**src/rtl/shift_counter_pkg.sv**
```systemverilog
// Shared constants and next-state helpers for the ring/Johnson counter.
// Vectors are carried at MAX_W bits and narrowed by the caller.
package shift_counter_pkg;

  localparam int MAX_W = 32;

  localparam logic MODE_RING    = 1'b0;
  localparam logic MODE_JOHNSON = 1'b1;
  localparam logic DIR_RIGHT    = 1'b0;
  localparam logic DIR_LEFT     = 1'b1;

  typedef logic [MAX_W-1:0] vec_t;

  function automatic vec_t mask(input int w);
    vec_t m;
    m = '0;
    for (int i = 0; i < MAX_W; i++)
      if (i < w) m[i] = 1'b1;
    return m;
  endfunction

  function automatic vec_t seed(input logic mode, input int w);
    vec_t s;
    s = '0;
    if (mode == MODE_RING) s = vec_t'(1) << (w - 1);
    return s;
  endfunction

  function automatic vec_t next_state(
    input vec_t v,
    input logic mode,
    input logic dir,
    input int   w
  );
    logic fill;
    vec_t r;
    if (dir == DIR_RIGHT) begin
      fill = (mode == MODE_JOHNSON) ? ~v[0] : v[0];
      r    = (v >> 1) | (vec_t'(fill) << (w - 1));
    end else begin
      fill = (mode == MODE_JOHNSON) ? ~v[w-1] : v[w-1];
      r    = ((v << 1) & mask(w)) | vec_t'(fill);
    end
    return r;
  endfunction

  // Johnson legal states are exactly those with at most one bit boundary.
  function automatic logic is_legal(
    input vec_t v,
    input logic mode,
    input int   w
  );
    int ones;
    int edges;
    ones  = 0;
    edges = 0;
    for (int i = 0; i < MAX_W; i++)
      if (i < w && v[i]) ones++;
    for (int i = 0; i < MAX_W - 1; i++)
      if (i < w - 1 && v[i] != v[i+1]) edges++;
    if (mode == MODE_JOHNSON) return edges <= 1;
    return ones == 1;
  endfunction

endpackage

```
**src/rtl/shift_counter_gen_tick_gen.sv**
```systemverilog
// Clock-enable divider: one registered tick every DIV_MAX+1 enabled cycles.
// clr restarts the phase and drops any pending tick.
module tick_gen #(
  parameter int DIV_MAX = 49_999_999
) (
  input  logic clk,
  input  logic rst,
  input  logic en,
  input  logic clr,
  output logic tick
);

  localparam int DW = (DIV_MAX > 0) ? $clog2(DIV_MAX + 1) : 1;
  localparam logic [DW-1:0] DMAX = DW'(DIV_MAX);

  logic [DW-1:0] div;

  always_ff @(posedge clk) begin
    if (rst || clr) begin
      div  <= '0;
      tick <= 1'b0;
    end else if (en) begin
      if (div == DMAX) begin
        div  <= '0;
        tick <= 1'b1;
      end else begin
        div  <= div + 1'b1;
        tick <= 1'b0;
      end
    end else begin
      tick <= 1'b0;
    end
  end

endmodule

```
**src/rtl/shift_counter_gen.sv**
```systemverilog
// Ring/Johnson shift counter with direction, parallel load,
// illegal-state recovery and a wrap pulse on return to the seed.
module shift_counter_gen
  import shift_counter_pkg::*;
#(
  parameter int WIDTH   = 4,
  parameter int DIV_MAX = 49_999_999
) (
  input  logic             clk,
  input  logic             rst,
  input  logic             en,
  input  logic             mode,
  input  logic             dir,
  input  logic             load,
  input  logic [WIDTH-1:0] load_val,
  output logic [WIDTH-1:0] out,
  output logic             tick,
  output logic             wrap,
  output logic             illegal
);

  logic mode_q;
  logic mode_chg;
  logic legal;
  vec_t cur_v;
  vec_t nxt_v;
  vec_t cur_seed;
  vec_t new_seed;

  assign mode_chg = mode != mode_q;
  assign cur_v    = vec_t'(out);
  assign cur_seed = seed(mode_q, WIDTH);
  assign new_seed = seed(mode, WIDTH);
  assign legal    = is_legal(cur_v, mode_q, WIDTH);
  assign illegal  = ~legal;
  assign nxt_v    = legal ? next_state(cur_v, mode_q, dir, WIDTH)
                          : cur_seed;

  tick_gen #(
    .DIV_MAX(DIV_MAX)
  ) u_tick (
    .clk (clk),
    .rst (rst),
    .en  (en),
    .clr (load | mode_chg),
    .tick(tick)
  );

  // Load also adopts the present mode so the loaded value is not
  // immediately overwritten by a pending mode-change reseed.
  always_ff @(posedge clk) begin
    if (rst) begin
      out    <= WIDTH'(new_seed);
      mode_q <= mode;
      wrap   <= 1'b0;
    end else if (load) begin
      out    <= load_val;
      mode_q <= mode;
      wrap   <= 1'b0;
    end else if (mode_chg) begin
      out    <= WIDTH'(new_seed);
      mode_q <= mode;
      wrap   <= 1'b0;
    end else if (tick) begin
      out    <= WIDTH'(nxt_v);
      wrap   <= legal && (nxt_v == cur_seed);
    end else begin
      wrap   <= 1'b0;
    end
  end

endmodule

```
**config.mk**
```make
export PLATFORM = asap7
export DESIGN_NAME = shift_counter_gen
export DESIGN_NICKNAME = d
export VERILOG_FILES = /design/src/rtl/shift_counter_pkg.sv /design/src/rtl/shift_counter_gen_tick_gen.sv /design/src/rtl/shift_counter_gen.sv
export SDC_FILE = /design/constraint.sdc
export NUM_CORES = 1
export LEC_CHECK = 0
export ABC_AREA = 0
export BUFFER_PORTS_ARGS = -buffer_cell BUFx2_ASAP7_75t_R
export CAP_MARGIN = 20
export CORE_UTILIZATION = 40
export CORNER = WC
export CTS_BUF_LIST = BUFx4_ASAP7_75t_R
export DETAILED_ROUTE_END_ITERATION = 7
export HOLD_SLACK_MARGIN = 12.0
export SLEW_MARGIN = 40
export SYNTH_ARGS = -nofsm -noshare
export SYNTH_HDL_FRONTEND = slang
export SYNTH_HIERARCHICAL = 1
export SYNTH_MINIMUM_KEEP_SIZE = 0
export SYNTH_SLANG_ARGS = --single-unit
```
**constraint.sdc**
```tcl
# times in ps, capacitances in fF
create_clock -name clk -period 453 [get_ports clk]
set_clock_uncertainty 15 [all_clocks]
set_input_delay 0 -clock clk [delete_from_list [all_inputs] [get_ports clk]]
set_output_delay 0 -clock clk [all_outputs]
set_load 2 [all_outputs]
```
Yosys cells after proc, flatten, opt, wreduce, memory -nomap -nowiden
Index checks and enable logic that the tools add are counted.

Flip-flop bits (word level): 33. Input bits: 10. Output and inout port bits: 7. Logic and storage cells: 58.

Muxes and demuxes: 25. Reduce and logical (&&, ||, !) cells: 6. Bitwise gates (word level): 8. Add/sub/neg operators: 6. Equality and inequality tests: 7. Order comparisons: 1.

Operators by type and width (number): two-way mux 32 bit (6); adder 32 x 2 -> 32 bit (second input constant) (5); == test 32 x 2 -> 1 bit (second input constant) (1); == test 32 x 4 -> 1 bit (1); <= comparator 32 x 2 -> 1 bit (second input constant) (1); two-way mux 4 bit (7); adder 26 x 1 -> 26 bit (second input constant) (1); == test 26 bit (second input constant) (1); two-way mux 26 bit (1); two-way mux 1 bit (11); inverter 1 bit (5); != test 1 bit (4); bitwise OR 3 x 4 -> 4 bit (1); bitwise OR 4 x 1 -> 4 bit (1); nonzero test 4 bit (1); OR reduction 4 bit (1); nonzero test 3 bit (1); OR reduction 2 bit (1); logical AND 1 bit (1); logical OR 1 bit (1); bitwise OR 1 bit (1).

Depth between registers and ports, before layout
Gate-level depths: netlist (run 1).

Word-level depth: 14. Gate-level depth with buffers: 7. Depth with buffers taken out: 6.

Cells and area by module
Netlist (run 1), hierarchy kept.

Modules (own cells, without submodules): tick_gen (instances 1, area an instance 22.701 um^2, cells an instance 173, sequential area each 7.873 um^2); shift_counter_gen (instances 1, area an instance 9.579 um^2, cells an instance 77, sequential area each 1.750 um^2).

Least setup slack after synthesis (run 1)
No wires, ideal clock.

Path kind: flip-flop to flip-flop. From: register u_tick.div[0]. To: register u_tick.div[12]. Arrival: 389.1 ps. Data required time: 408.4 ps. Buffers on the path: 1. Setup time: 29.6 ps. Path slack: 19.3 ps. Cell stages (with the launch flop): 6. Clock period less this slack: 433.7 ps. Path through: DFFHQNx1 -> OR4x1 -> BUFx3 -> OR5x1 -> XOR2x2 -> AND3x1.

Cells in the longest elaborated chain, start to end: 2. Elaborated cells on any way between the ends: 3. Classes of those cells: add/sub (1); eq/ne (1); mux (1).

RTL lines: start, declared (RTL line shift_counter_gen_tick_gen.sv:16) `logic [DW-1:0] div;`; start signal, assigned (RTL line shift_counter_gen_tick_gen.sv:27) `div <= div + 1'b1;`; adder 26 x 1 -> 26 bit or == test 26 bit (tied branches) (RTL line shift_counter_gen_tick_gen.sv:27, shift_counter_gen_tick_gen.sv:23); two-way mux 26 bit * (RTL line shift_counter_gen_tick_gen.sv:23) `if (div == DMAX) begin`.

Every way passes the cells marked *; elsewhere a longest branch is shown, timed or not. A chain may end at the register's enable or synchronous reset.

Worst setup path in the final report (run 1)
From: register u_tick.div[2]. To: register u_tick.tick.

Cells in the longest elaborated chain, start to end: 2.

RTL lines: == test 26 bit (RTL line shift_counter_gen_tick_gen.sv:23); two-way mux 1 bit (RTL line shift_counter_gen_tick_gen.sv:23); end signal, assigned (RTL line shift_counter_gen_tick_gen.sv:21) `tick <= 1'b0;`; end signal, assigned (RTL line shift_counter_gen_tick_gen.sv:25) `tick <= 1'b1;`; end signal, assigned (RTL line shift_counter_gen_tick_gen.sv:28) `tick <= 1'b0;`; end, declared (RTL line shift_counter_gen_tick_gen.sv:10) `output logic tick`.

Every way passes these cells.

==> impl_metrics.tcl, run 1 <==
set metrics [dict create \
    diodes 0 \
    report.final.hold_viol_count 0 \
    clockRootBuffer "BUFx4_ASAP7_75t_R" \
    reg2regPathDepth 5 \
    grt_setup_unrepaired "false" \
    area_growth_pct 14.5 \
    ys_seq_area_share_pct 29.8 \
    final.fill_count 429 \
    syn_inst_count 250 \
    setup_viol_count_final 0 \
    yosysTopAreaCellShare_pct 29.8 \
    count_of_different_cell_masters_after_synthesis 35 \
    critical_path.slowest_cell "OR5x1_ASAP7_75t_R" \
    critical_path.cell_chain "OR4x1 > OR2x2 > OR5x1 > BUFx6f > NOR2x1" \
    highest_metal_layer_used_by_the_detailed_router "M5" \
    die_width_microns 11.0 \
    tritoncts "built" \
    worst-endpoint-arrival_ps 473 \
    most_instantiated_library_cell_after_synthesis "DFFHQNx1_ASAP7_75t_R" \
    grt_max_degree 27 \
    synth-main-ff-cell "DFFHQNx1_ASAP7_75t_R" \
    min-delay-start "mode" \
    count_of_nets_left_with_antenna_violations_after_detail_routing 0 \
    worst_r2r_startpoint "u_tick/div[2]" \
    worstSetupStartpointType "register" \
    clk_path_buf_depth 2 \
    min_delay_worst_endpoint "mode_q" \
    finalNonFillerCells 361 \
    post_dp_cell_area_sq_um 34.6 \
    syn_nets 260 \
    die_area_sq_um 121 \
    p_leak_nw 429 \
    average_detailed_routed_wire_length_per_instance_microns 1.76 \
    setup_total_negative_slack_ps 0 \
    drt_iter0_drc 52 \
    htreeDepth 2 \
    cp_data_required_time_ps 498 \
    detail_route_m4_wl_microns 32 \
    drcViolationCount 0 \
    die_height_microns 11.0 \
    detailroute.wirelength.m3_microns 317 \
    post_cts.resized_instances 0 \
    first_global_vias 2240 \
    design.core.area_sq_um 77.0 \
    design.final.nets 306 \
    gp_congestion 0.531 \
    rel_slew_slack_pct 63.4 \
    finalMaxSlewViolations 0 \
    rrSetupSlack_ps 25 \
    initial_core_util_pct 41.9 \
    cp-end-kind "register" \
    path_buf_inv 1 \
    worst_pin_slew_ps 117 \
    cts.hold.buffers_added 22 \
    ys_top_cells_by_count "DFFHQNx1_ASAP7_75t_R, INVx1_ASAP7_75t_R, OR3x1_ASAP7_75t_R" \
    critical_path_class "register to register" \
    min-delay-path-class "input pin to register" \
    stdcell_area_sq_um 36.9 \
    drv.max_cap_violation_count 0 \
    route.layer.m2.wl_microns 264 \
    synth_top_area_cell "DFFHQNx1_ASAP7_75t_R" \
    cts_buffers 5 \
    port_buffers 16 \
    detailed_place_hpwl_microns 449 \
    dp_cells 331 \
    numClockSinks 33 \
    crit_family "simple AND/OR/NAND/NOR gates" \
    final.period_utilization_pct 94.5 \
    cts.clk_slew.worst_paths_ps 36 \
    fin_total_pwr_uw 137 \
    postSynth.asyncResetShare_pct 0 \
    outcome "finished, final reports clean" \
    maxClockFrequency_ghz 2.33 \
    timing.hold.worst_path_depth 5 \
    netlist_area_sq_um 32.3 \
    rows 32 \
    peakVddDrop_uv 1160 \
    ios 17 \
    viasPerCell 6.61 \
    power.density_nw_per_um2 3710 \
    ys_warn_count 33 \
    largest_stage_delay_on_the_critical_path_ps 95 \
    postSynthRegisterBits 33 \
    post-route-min-period_ps 428 \
    gr-total-overflow 0 \
    grt_pass1_wl_mm 1.02 \
    detail_route.wirelength_microns 634 \
    holdWs_ps 20.3 \
    layout-drive-gt1-share_pct 41.1 \
    regToRegEndpoint "u_tick/tick" \
    clkLatencyLatePin_ps 80 \
    synth_area_leaders "DFFHQNx1_ASAP7_75t_R, AO31x2_ASAP7_75t_R, OR3x1_ASAP7_75t_R, AND3x1_ASAP7_75t_R, OR4x1_ASAP7_75t_R" \
    groute.usage.overall_pct 6.48 \
    cp_max_fo 9 \
    firstDrtPassIters 2 \
    dr_total_vias 2385 \
    post_synth.cell_area_avg_sq_um 0.129 \
    cts_setup_buffers 0 \
]
logic make-up (layout without fill, tap and decap cells):
kind of cell / count (synthesis) / after routing / share of synthesized area (%)
AO/OA/AOI/OAI: 47 / 47 / 20.4
XOR/XNOR: 7 / 7 / 3.52
buffers and inverters: 48 / 95 / 11.8
flip-flops: 33 / 33 / 29.8
AND/OR/NAND/NOR: 115 / 115 / 34.4
where the power goes:
part           switching (mW)  internal [mW]  leakage, nW
combinational          0.0105         0.0116          332
clock                  0.0267         0.0184         12.5
sequential            0.00127         0.0683         84.5
cells in the final DEF, fill, tap and decap left out, types with 4 or more instances in the layout:
cell type,instances
AND3x1_ASAP7_75t_R,17
AND4x1_ASAP7_75t_R,11
OR2x2_ASAP7_75t_R,5
AO21x1_ASAP7_75t_R,5
DFFHQNx1_ASAP7_75t_R,33
XOR2x2_ASAP7_75t_R,4
AO31x2_ASAP7_75t_R,8
OA211x2_ASAP7_75t_R,10
INVx1_ASAP7_75t_R,23
NAND2x1_ASAP7_75t_R,10
OR3x1_ASAP7_75t_R,20
AND2x2_ASAP7_75t_R,7
NOR2x1_ASAP7_75t_R,12
OR5x1_ASAP7_75t_R,10
OAI21x1_ASAP7_75t_R,10
BUFx4_ASAP7_75t_R,5
BUFx2_ASAP7_75t_R,56
OA21x2_ASAP7_75t_R,6
OR4x1_ASAP7_75t_R,14
sequential cells by signal (all words and copies together), names as in the netlist:
name and flops:
u_tick/div 26, out 4, mode_q 1, u_tick/tick 1, wrap 1
worst min-delay path, stage by stage:
cell and delay (ps):
BUFx2_ASAP7_75t_R 23, BUFx2_ASAP7_75t_R 26, BUFx2_ASAP7_75t_R 26, BUFx2_ASAP7_75t_R 31, BUFx2_ASAP7_75t_R 33
how the worst max path moves through the flow:
stage                        startpoint              to  slack, ps  cells after the start
final                     u_tick/div[2]     u_tick/tick         25                      5
after floorplan           u_tick/div[0]  u_tick/div[12]         19                      5
after CTS                 u_tick/div[2]     u_tick/tick         25                      5
after global routing      u_tick/div[2]     u_tick/tick         13                      5
after detailed placement  u_tick/div[2]     u_tick/tick         29                      5
after global placement    u_tick/div[2]     u_tick/tick         31                      5
area by class of cell:
cell class | instances | area [sq um] | share of cell area (%)
inverters | 28 | 1.41 | 3.83
clock inverters | 3 | 0.262 | 0.710
flip-flops and latches | 33 | 9.62 | 26.0
repair buffers | 59 | 4.43 | 12.0
well taps | 64 | 1.87 | 5.05
multi-input cells | 169 | 18.8 | 51.0
clock buffers | 5 | 0.510 | 1.38
metrics by stage:
| step | utilization [%] | setup WS, ps |
|---|---|---|
| floorplan | - | 19.3 |
| global placement | 44.9 | 30.7 |
| detailed placement | 44.9 | 29.2 |
| CTS | 48.0 | 24.9 |
| global route | 48.0 | 13.1 |
| finish | 48.0 | 24.7 |
metal layers:
metal	vias up	GRT usage, %
M1	1004	-
M2	1285	14.6
M3	79	13.2
M4	17	1.75
M5	0	1.82
M6	0	0
M7	-	0
Note: power is estimated with default switching activity, not from simulation.
==> inputs of run 2 (changes only) <==
- CORE_UTILIZATION: 40 -> 60
- PLACE_DENSITY: unset -> 0.81
==> run 2 against run 1 <==
Net effect:
- count of clock-buffer cells in the layout did not move
- total power is 3.5% lower
- largest power group unchanged
- register-to-register slack worse by 3 ps
- critical path type unchanged
- largest cell class unchanged
- non-clock buffer count shrank 1
==> impl_metrics.tcl, run 2 (synthesis gave the netlist of run 1 again) <==
set metrics [dict create \
    outcome "finished, final reports clean" \
    top_register "u_tick/div" \
    cp_max_fo 8 \
    setup_total_negative_slack_ps 0 \
    count_of_nets_left_with_antenna_violations_after_detail_routing 0 \
    power.density_nw_per_um2 3630 \
    gp_congestion 0.563 \
    min-delay-path-class "input pin to register" \
    drt_iter0_drc 77 \
    clkLatencyLatePin_ps 79 \
    rows 26 \
    worstSetupStartpointType "register" \
    clk_path_buf_depth 2 \
    grt_pass1_wl_mm 1.03 \
    path_buf_inv 1 \
    viasPerCell 7.29 \
    post_cts.resized_instances 0 \
    regToRegEndpoint "out[1]" \
    p_sw_share_pct 26.4 \
    crit_family "compound AO/OA/AOI/OAI gates" \
    min-delay-start "mode" \
    post-route-min-period_ps 431 \
    fin_util_pct 71.3 \
    peakVddDrop_uv 1170 \
    critical_path.cell_chain "XOR2x1 > AND3x1 > OA31x2 > OA211x2 > AO222x2 > BUFx2" \
    die_height_microns 9.33 \
    gr-total-overflow 0 \
    clockRootBuffer "BUFx4_ASAP7_75t_R" \
    grt_max_degree 27 \
    cp_data_required_time_ps 518 \
    comb_power_share_pct 16.9 \
    pwr-share-seq_pct 53.0 \
    design.core.area_sq_um 51.2 \
    timing.hold.worst_path_depth 5 \
    drv.max_cap_violation_count 0 \
    gr-max-usage-layer "M2" \
    final.period_utilization_pct 95.3 \
    die_area_sq_um 87.1 \
    die_width_microns 9.33 \
    worst-endpoint-arrival_ps 496 \
    p_switching_uw 34.9 \
    worst_pin_slew_ps 129 \
    design.final.nets 305 \
    layout-drive-gt1-share_pct 40.9 \
    power.clock.fraction_pct 30.1 \
    ios 17 \
    groute.usage.overall_pct 9.15 \
    area_growth_pct 13.0 \
    worst_r2r_startpoint "out[1]" \
    average_detailed_routed_wire_length_per_instance_microns 1.75 \
    grt_setup_unrepaired "false" \
    most-common-layout-cells "BUFx2_ASAP7_75t_R, DFFHQNx1_ASAP7_75t_R, INVx1_ASAP7_75t_R" \
    rrSetupSlack_ps 22 \
    tritoncts "built" \
    critical_path_class "register to register" \
    holdWs_ps 27.1 \
    first_global_vias 2251 \
    grt_use_m3_pct 17.4 \
    critical_path.slowest_cell "DFFHQNx1_ASAP7_75t_R" \
    cts.clk_slew.worst_paths_ps 32 \
    firstDrtPassIters 3 \
    report.final.hold_viol_count 0 \
    cp-end-kind "register" \
    dr_total_vias 2538 \
    final.fill_count 276 \
    largest_register_ffs 26 \
    detail_route.wirelength_microns 608 \
    p_leak_nw 426 \
    maxClockFrequency_ghz 2.32 \
    use_m4_pct 3.14 \
    largest_stage_delay_on_the_critical_path_ps 128 \
    finalMaxSlewViolations 0 \
    setup_viol_count_final 0 \
    min_delay_worst_endpoint "mode_q" \
    htreeDepth 2 \
    port_buffers 16 \
    numClockSinks 33 \
    groute.layer.m2.usage_pct 21.8 \
    detailed_place_hpwl_microns 434 \
    cts.hold.buffers_added 24 \
    diodes 0 \
    rel_slew_slack_pct 59.8 \
    p_int_uw 97.0 \
    reg2regPathDepth 6 \
    cts_setup_buffers 0 \
    cts_buffers 5 \
    reg_top3 "u_tick/div x26, out x4" \
    initial_core_util_pct 63.1 \
    drcViolationCount 0 \
    mostFrequentLayoutCell "BUFx2_ASAP7_75t_R" \
]
-- run 2: cell types whose count changed in the layout (fill, tap and decap cells not counted), sizes merged --
cell and change:
BUF -1
-- run 2: power by group through the flow --
stage	clock, mW	sequential [mW]	combinational, mW
6_report	0.0398	0.0701	0.0224
5_1_grt	0.0422	0.0701	0.0234
4_1_cts	0.0401	0.0701	0.0220
3_5_place_dp	0	0.0727	0.0193
3_3_place_gp	0	0.0727	0.0191
2_1_floorplan	0	0.0718	0.0186
-- run 2: routing by layer --
metal / wire [microns] / up-vias
M1: - / 1003
M2: 236 / 1321
M3: 283 / 193
M4: 73 / 21
M5: 14 / 0
M6: 0 / 0
M7: 0 / -
-- run 2: how the worst max path moves through the flow --
| stage | from | endpoint | depth (start not counted) |
|---|---|---|---|
| finish | out[1] | out[1] | 6 |
| global route | out[1] | out[1] | 6 |
| CTS | out[1] | out[1] | 6 |
| detailed placement | u_tick/div[2] | u_tick/tick | 5 |
| global placement | u_tick/div[2] | u_tick/tick | 5 |
| floorplan | u_tick/div[0] | u_tick/div[12] | 5 |
-- run 2: metrics by stage --
step	cell area, sq um	cells	worst slack [ps]	total power [mW]
after floorplan	32.3	250	19.3	0.0903
after global placement	34.0	316	36.2	0.0918
after detailed placement	34.0	316	32.9	0.0919
after CTS	36.5	348	24.8	0.132
after global routing	36.5	348	12.6	0.136
final	36.5	348	21.5	0.132
-- run 2: worst min-delay path: cells and delay by family --
family	cells	cell delay, ps
buf+inv	5	143
-- run 2: final cells by class --
type	instances	area (sq um)	area share [%]
Tap cell	52	1.52	4.16
Inverter	28	1.41	3.88
Clock inverter	3	0.175	0.480
Timing Repair Buffer	58	4.39	12.0
Clock buffer	5	0.510	1.40
Multi-Input combinational cell	169	18.8	51.7
Sequential cell	33	9.62	26.4
==> inputs of run 3 (changes only) <==
- ABC_AREA: 0 -> 1
- CTS_CLUSTER_SIZE: unset -> 28
==> run 3 against run 2 <==
Net effect:
- worst hold slack got worse by 14 ps
- clock power rose by 7.5%
- count of clock-buffer cells in the layout did not move
- maximum frequency fell by 0.49%
- sequential share of layout area fell by 3.1 points
- via count fell by 0.51%
- critical path type is now register to primary output
- critical endpoint is now illegal
- largest cell class unchanged
- largest power group unchanged
- highest routed layer unchanged
==> impl_metrics.tcl, run 3 <==
set metrics [dict create \
    detailed_place_hpwl_microns 466 \
    top_register "u_tick/div" \
    count_of_different_cell_masters_after_synthesis 35 \
    die_area_sq_um 96.5 \
    worstSetupStartpointType "register" \
    cp_max_fo 5 \
    power.clock.fraction_pct 30.5 \
    clockRootBuffer "BUFx4_ASAP7_75t_R" \
    area_taken_by_flip_flops_and_latches_sq_um 9.64 \
    ys_seq_area_share_pct 26.2 \
    peakVddDrop_uv 1060 \
    detail_route_m4_wl_microns 37 \
    final.fill_count 312 \
    clkLatencyLatePin_ps 80 \
    layout-drive-gt1-share_pct 29.7 \
    diodes 0 \
    grt_max_degree 12 \
    design.core.area_sq_um 58.8 \
    power.density_nw_per_um2 3400 \
    ys_top_cells_by_count "NOR2x1_ASAP7_75t_R, NAND2x1_ASAP7_75t_R, INVx1_ASAP7_75t_R" \
    setup_total_negative_slack_ps 0 \
    numClockSinks 33 \
    area_growth_pct 12.5 \
    post_synth.cell_area_avg_sq_um 0.119 \
    die_height_microns 9.82 \
    synth-main-ff-cell "DFFHQNx1_ASAP7_75t_R" \
    p_int_uw 98.5 \
    count_of_nets_left_with_antenna_violations_after_detail_routing 0 \
    synth_top_area_cell "DFFHQNx1_ASAP7_75t_R" \
    detailroute.wirelength.m3_microns 342 \
    route.layer.m2.wl_microns 222 \
    gp_congestion 0.567 \
    p_switching_uw 41.4 \
    tritoncts "built" \
    most_instantiated_library_cell_after_synthesis "NOR2x1_ASAP7_75t_R" \
    setup_viol_count_final 0 \
    p_leak_nw 445 \
    p_sw_share_pct 29.5 \
    report.final.hold_viol_count 0 \
    cp_data_required_time_ps 438 \
    netlist_area_sq_um 36.7 \
    syn_inst_count 308 \
    critical_path_class "register to primary output" \
    port_buffers 16 \
    cts_buffers 5 \
    worst-endpoint-arrival_ps 419 \
    htreeDepth 2 \
    critical_path.cell_chain "BUFx6f > INVx8 > NAND2x1 > AOI21x1 > OAI21x1 > NAND2x2 > INVx4 > BUFx2" \
    rel_slew_slack_pct 62.4 \
    pre_cts_ws_ps 38.5 \
    cts.clk_slew.worst_paths_ps 34 \
    die_width_microns 9.82 \
    min-delay-path-class "input pin to register" \
    syn_nets 318 \
    drcViolationCount 0 \
    finalWorstSetupSlack_ps 19.4 \
    detail_route.wirelength_microns 620 \
    dr_total_vias 2525 \
    design.final.nets 363 \
    comb_power_share_pct 19.4 \
    finalMaxSlewViolations 0 \
    worst_pin_slew_ps 120 \
    viasPerCell 6.16 \
    post-route-min-period_ps 434 \
    clk_path_buf_depth 2 \
    cp-end-kind "primary output" \
    yosysTopAreaCellShare_pct 26.2 \
    synth_area_leaders "DFFHQNx1_ASAP7_75t_R, NOR2x1_ASAP7_75t_R, NAND2x1_ASAP7_75t_R, AOI21x1_ASAP7_75t_R, INVx1_ASAP7_75t_R" \
    postSynth.asyncResetShare_pct 0 \
    initial_core_util_pct 62.5 \
    ios 17 \
    gr-total-overflow 0 \
    mostFrequentLayoutCell "NOR2x1_ASAP7_75t_R" \
    largest_register_ffs 26 \
    most-common-layout-cells "NOR2x1_ASAP7_75t_R, BUFx2_ASAP7_75t_R, NAND2x1_ASAP7_75t_R" \
    critical_path.slowest_cell "DFFHQNx2_ASAP7_75t_R" \
    maxClockFrequency_ghz 2.31 \
    groute.usage.overall_pct 8.31 \
    firstDrtPassIters 4 \
    pwr-share-seq_pct 50.1 \
    drt_iter0_drc 33 \
    grt_pass1_wl_mm 1.05 \
    drv.max_cap_violation_count 0 \
    grt_setup_unrepaired "false" \
    final.period_utilization_pct 95.7 \
    outcome "finished, final reports clean" \
    first_global_vias 2486 \
    ys_warn_count 33 \
    average_detailed_routed_wire_length_per_instance_microns 1.51 \
    reg_top3 "u_tick/div x26, out x4" \
    postSynthRegisterBits 33 \
    largest_stage_delay_on_the_critical_path_ps 116 \
    multi_input_combinational_cell_area_sq_um 23.1 \
    rows 28 \
]
[run 3: cell count changes in the layout (fill, tap and decap cells not counted), sizes merged, moves of 12 or more]
cell / delta
NOR2: +46
NAND2: +41
AOI21: +18
INV: +18
OR3: -14
AND4: -13
OR4: -12
[run 3: repair_timing]
| item | in CTS | in global routing |
|---|---|---|
| setup buffers | 0 | 3 |
| endpoints found under the hold margin | 17 | 0 |
| setup endpoints to repair | 1 | 1 |
| hold buffers | 26 | 0 |
| resized for setup | 1 | 0 |
[run 3: path summary, 6_finish.rpt]
| path | start | end | slack (ps) | depth (start not counted) |
|---|---|---|---|---|
| worst min-delay path | load_val[3] | out[3] | 13 | 7 |
| worst max register to register | out[2] | out[1] | 23 | 11 |
| worst max-delay path | out[2] | illegal | 19 | 8 |
| worst min register to register | u_tick/div[1] | u_tick/div[1] | 71 | 1 |
[run 3: worst max-delay path: cells and delay by family, from the launching register on]
kind | cells | cell delay [ps]
flip-flops | 1 | 116
buffers and inverters | 4 | 105
AO/OA/AOI/OAI | 2 | 63
AND/OR/NAND/NOR | 2 | 53
[run 3: cells by family (layout without fill, tap and decap cells)]
family | Yosys count | count (layout) | synth area share (%)
AOI/OAI and AO/OA | 49 | 49 | 15.5
buffers and inverters | 58 | 104 | 10.8
xor gates and xnor gates | 9 | 9 | 3.93
and+or+nand+nor | 159 | 159 | 43.6
DFF | 33 | 33 | 26.2
[run 3: power groups by stage]
stage          combinational (mW)  sequential (mW)  clock, mW
5_1_grt                    0.0284           0.0704     0.0453
4_1_cts                    0.0260           0.0705     0.0428
3_5_place_dp               0.0227           0.0732          0
2_1_floorplan              0.0208           0.0723          0
3_3_place_gp               0.0226           0.0732          0
6_report                   0.0273           0.0703     0.0428
[run 3: area by class of cell]
class | count | area share (%)
Tap cell | 56 | 3.95
Sequential cell | 33 | 23.3
Clock inverter | 3 | 0.529
Clock buffer | 5 | 1.24
Multi-Input combinational cell | 217 | 56.0
Inverter | 46 | 5.75
Timing Repair Buffer | 50 | 9.18
[run 3: per-stage QoR]
step,util (%),power [mW],hold slack (ps),instance area (sq um),std cells
3_5_place_dp,65.3,0.0959,-0.266,38.4,373
5_1_grt,70.3,0.144,15.6,41.3,410
4_1_cts,69.8,0.139,12.5,41.0,407
6_report,70.3,0.140,12.7,41.3,410
3_3_place_gp,65.3,0.0958,-0.514,38.4,373
2_1_floorplan,-,0.0930,-6.17,36.7,308
[run 3: layer usage]
metal,vias to the layer above,GRT usage [%],part of all wire (%)
M6,0,0,0
M5,0,2.25,2.9
M1,1051,-,-
M2,1349,16.4,36
M4,26,1.87,6.0
M7,-,0,0
M3,99,19.2,55
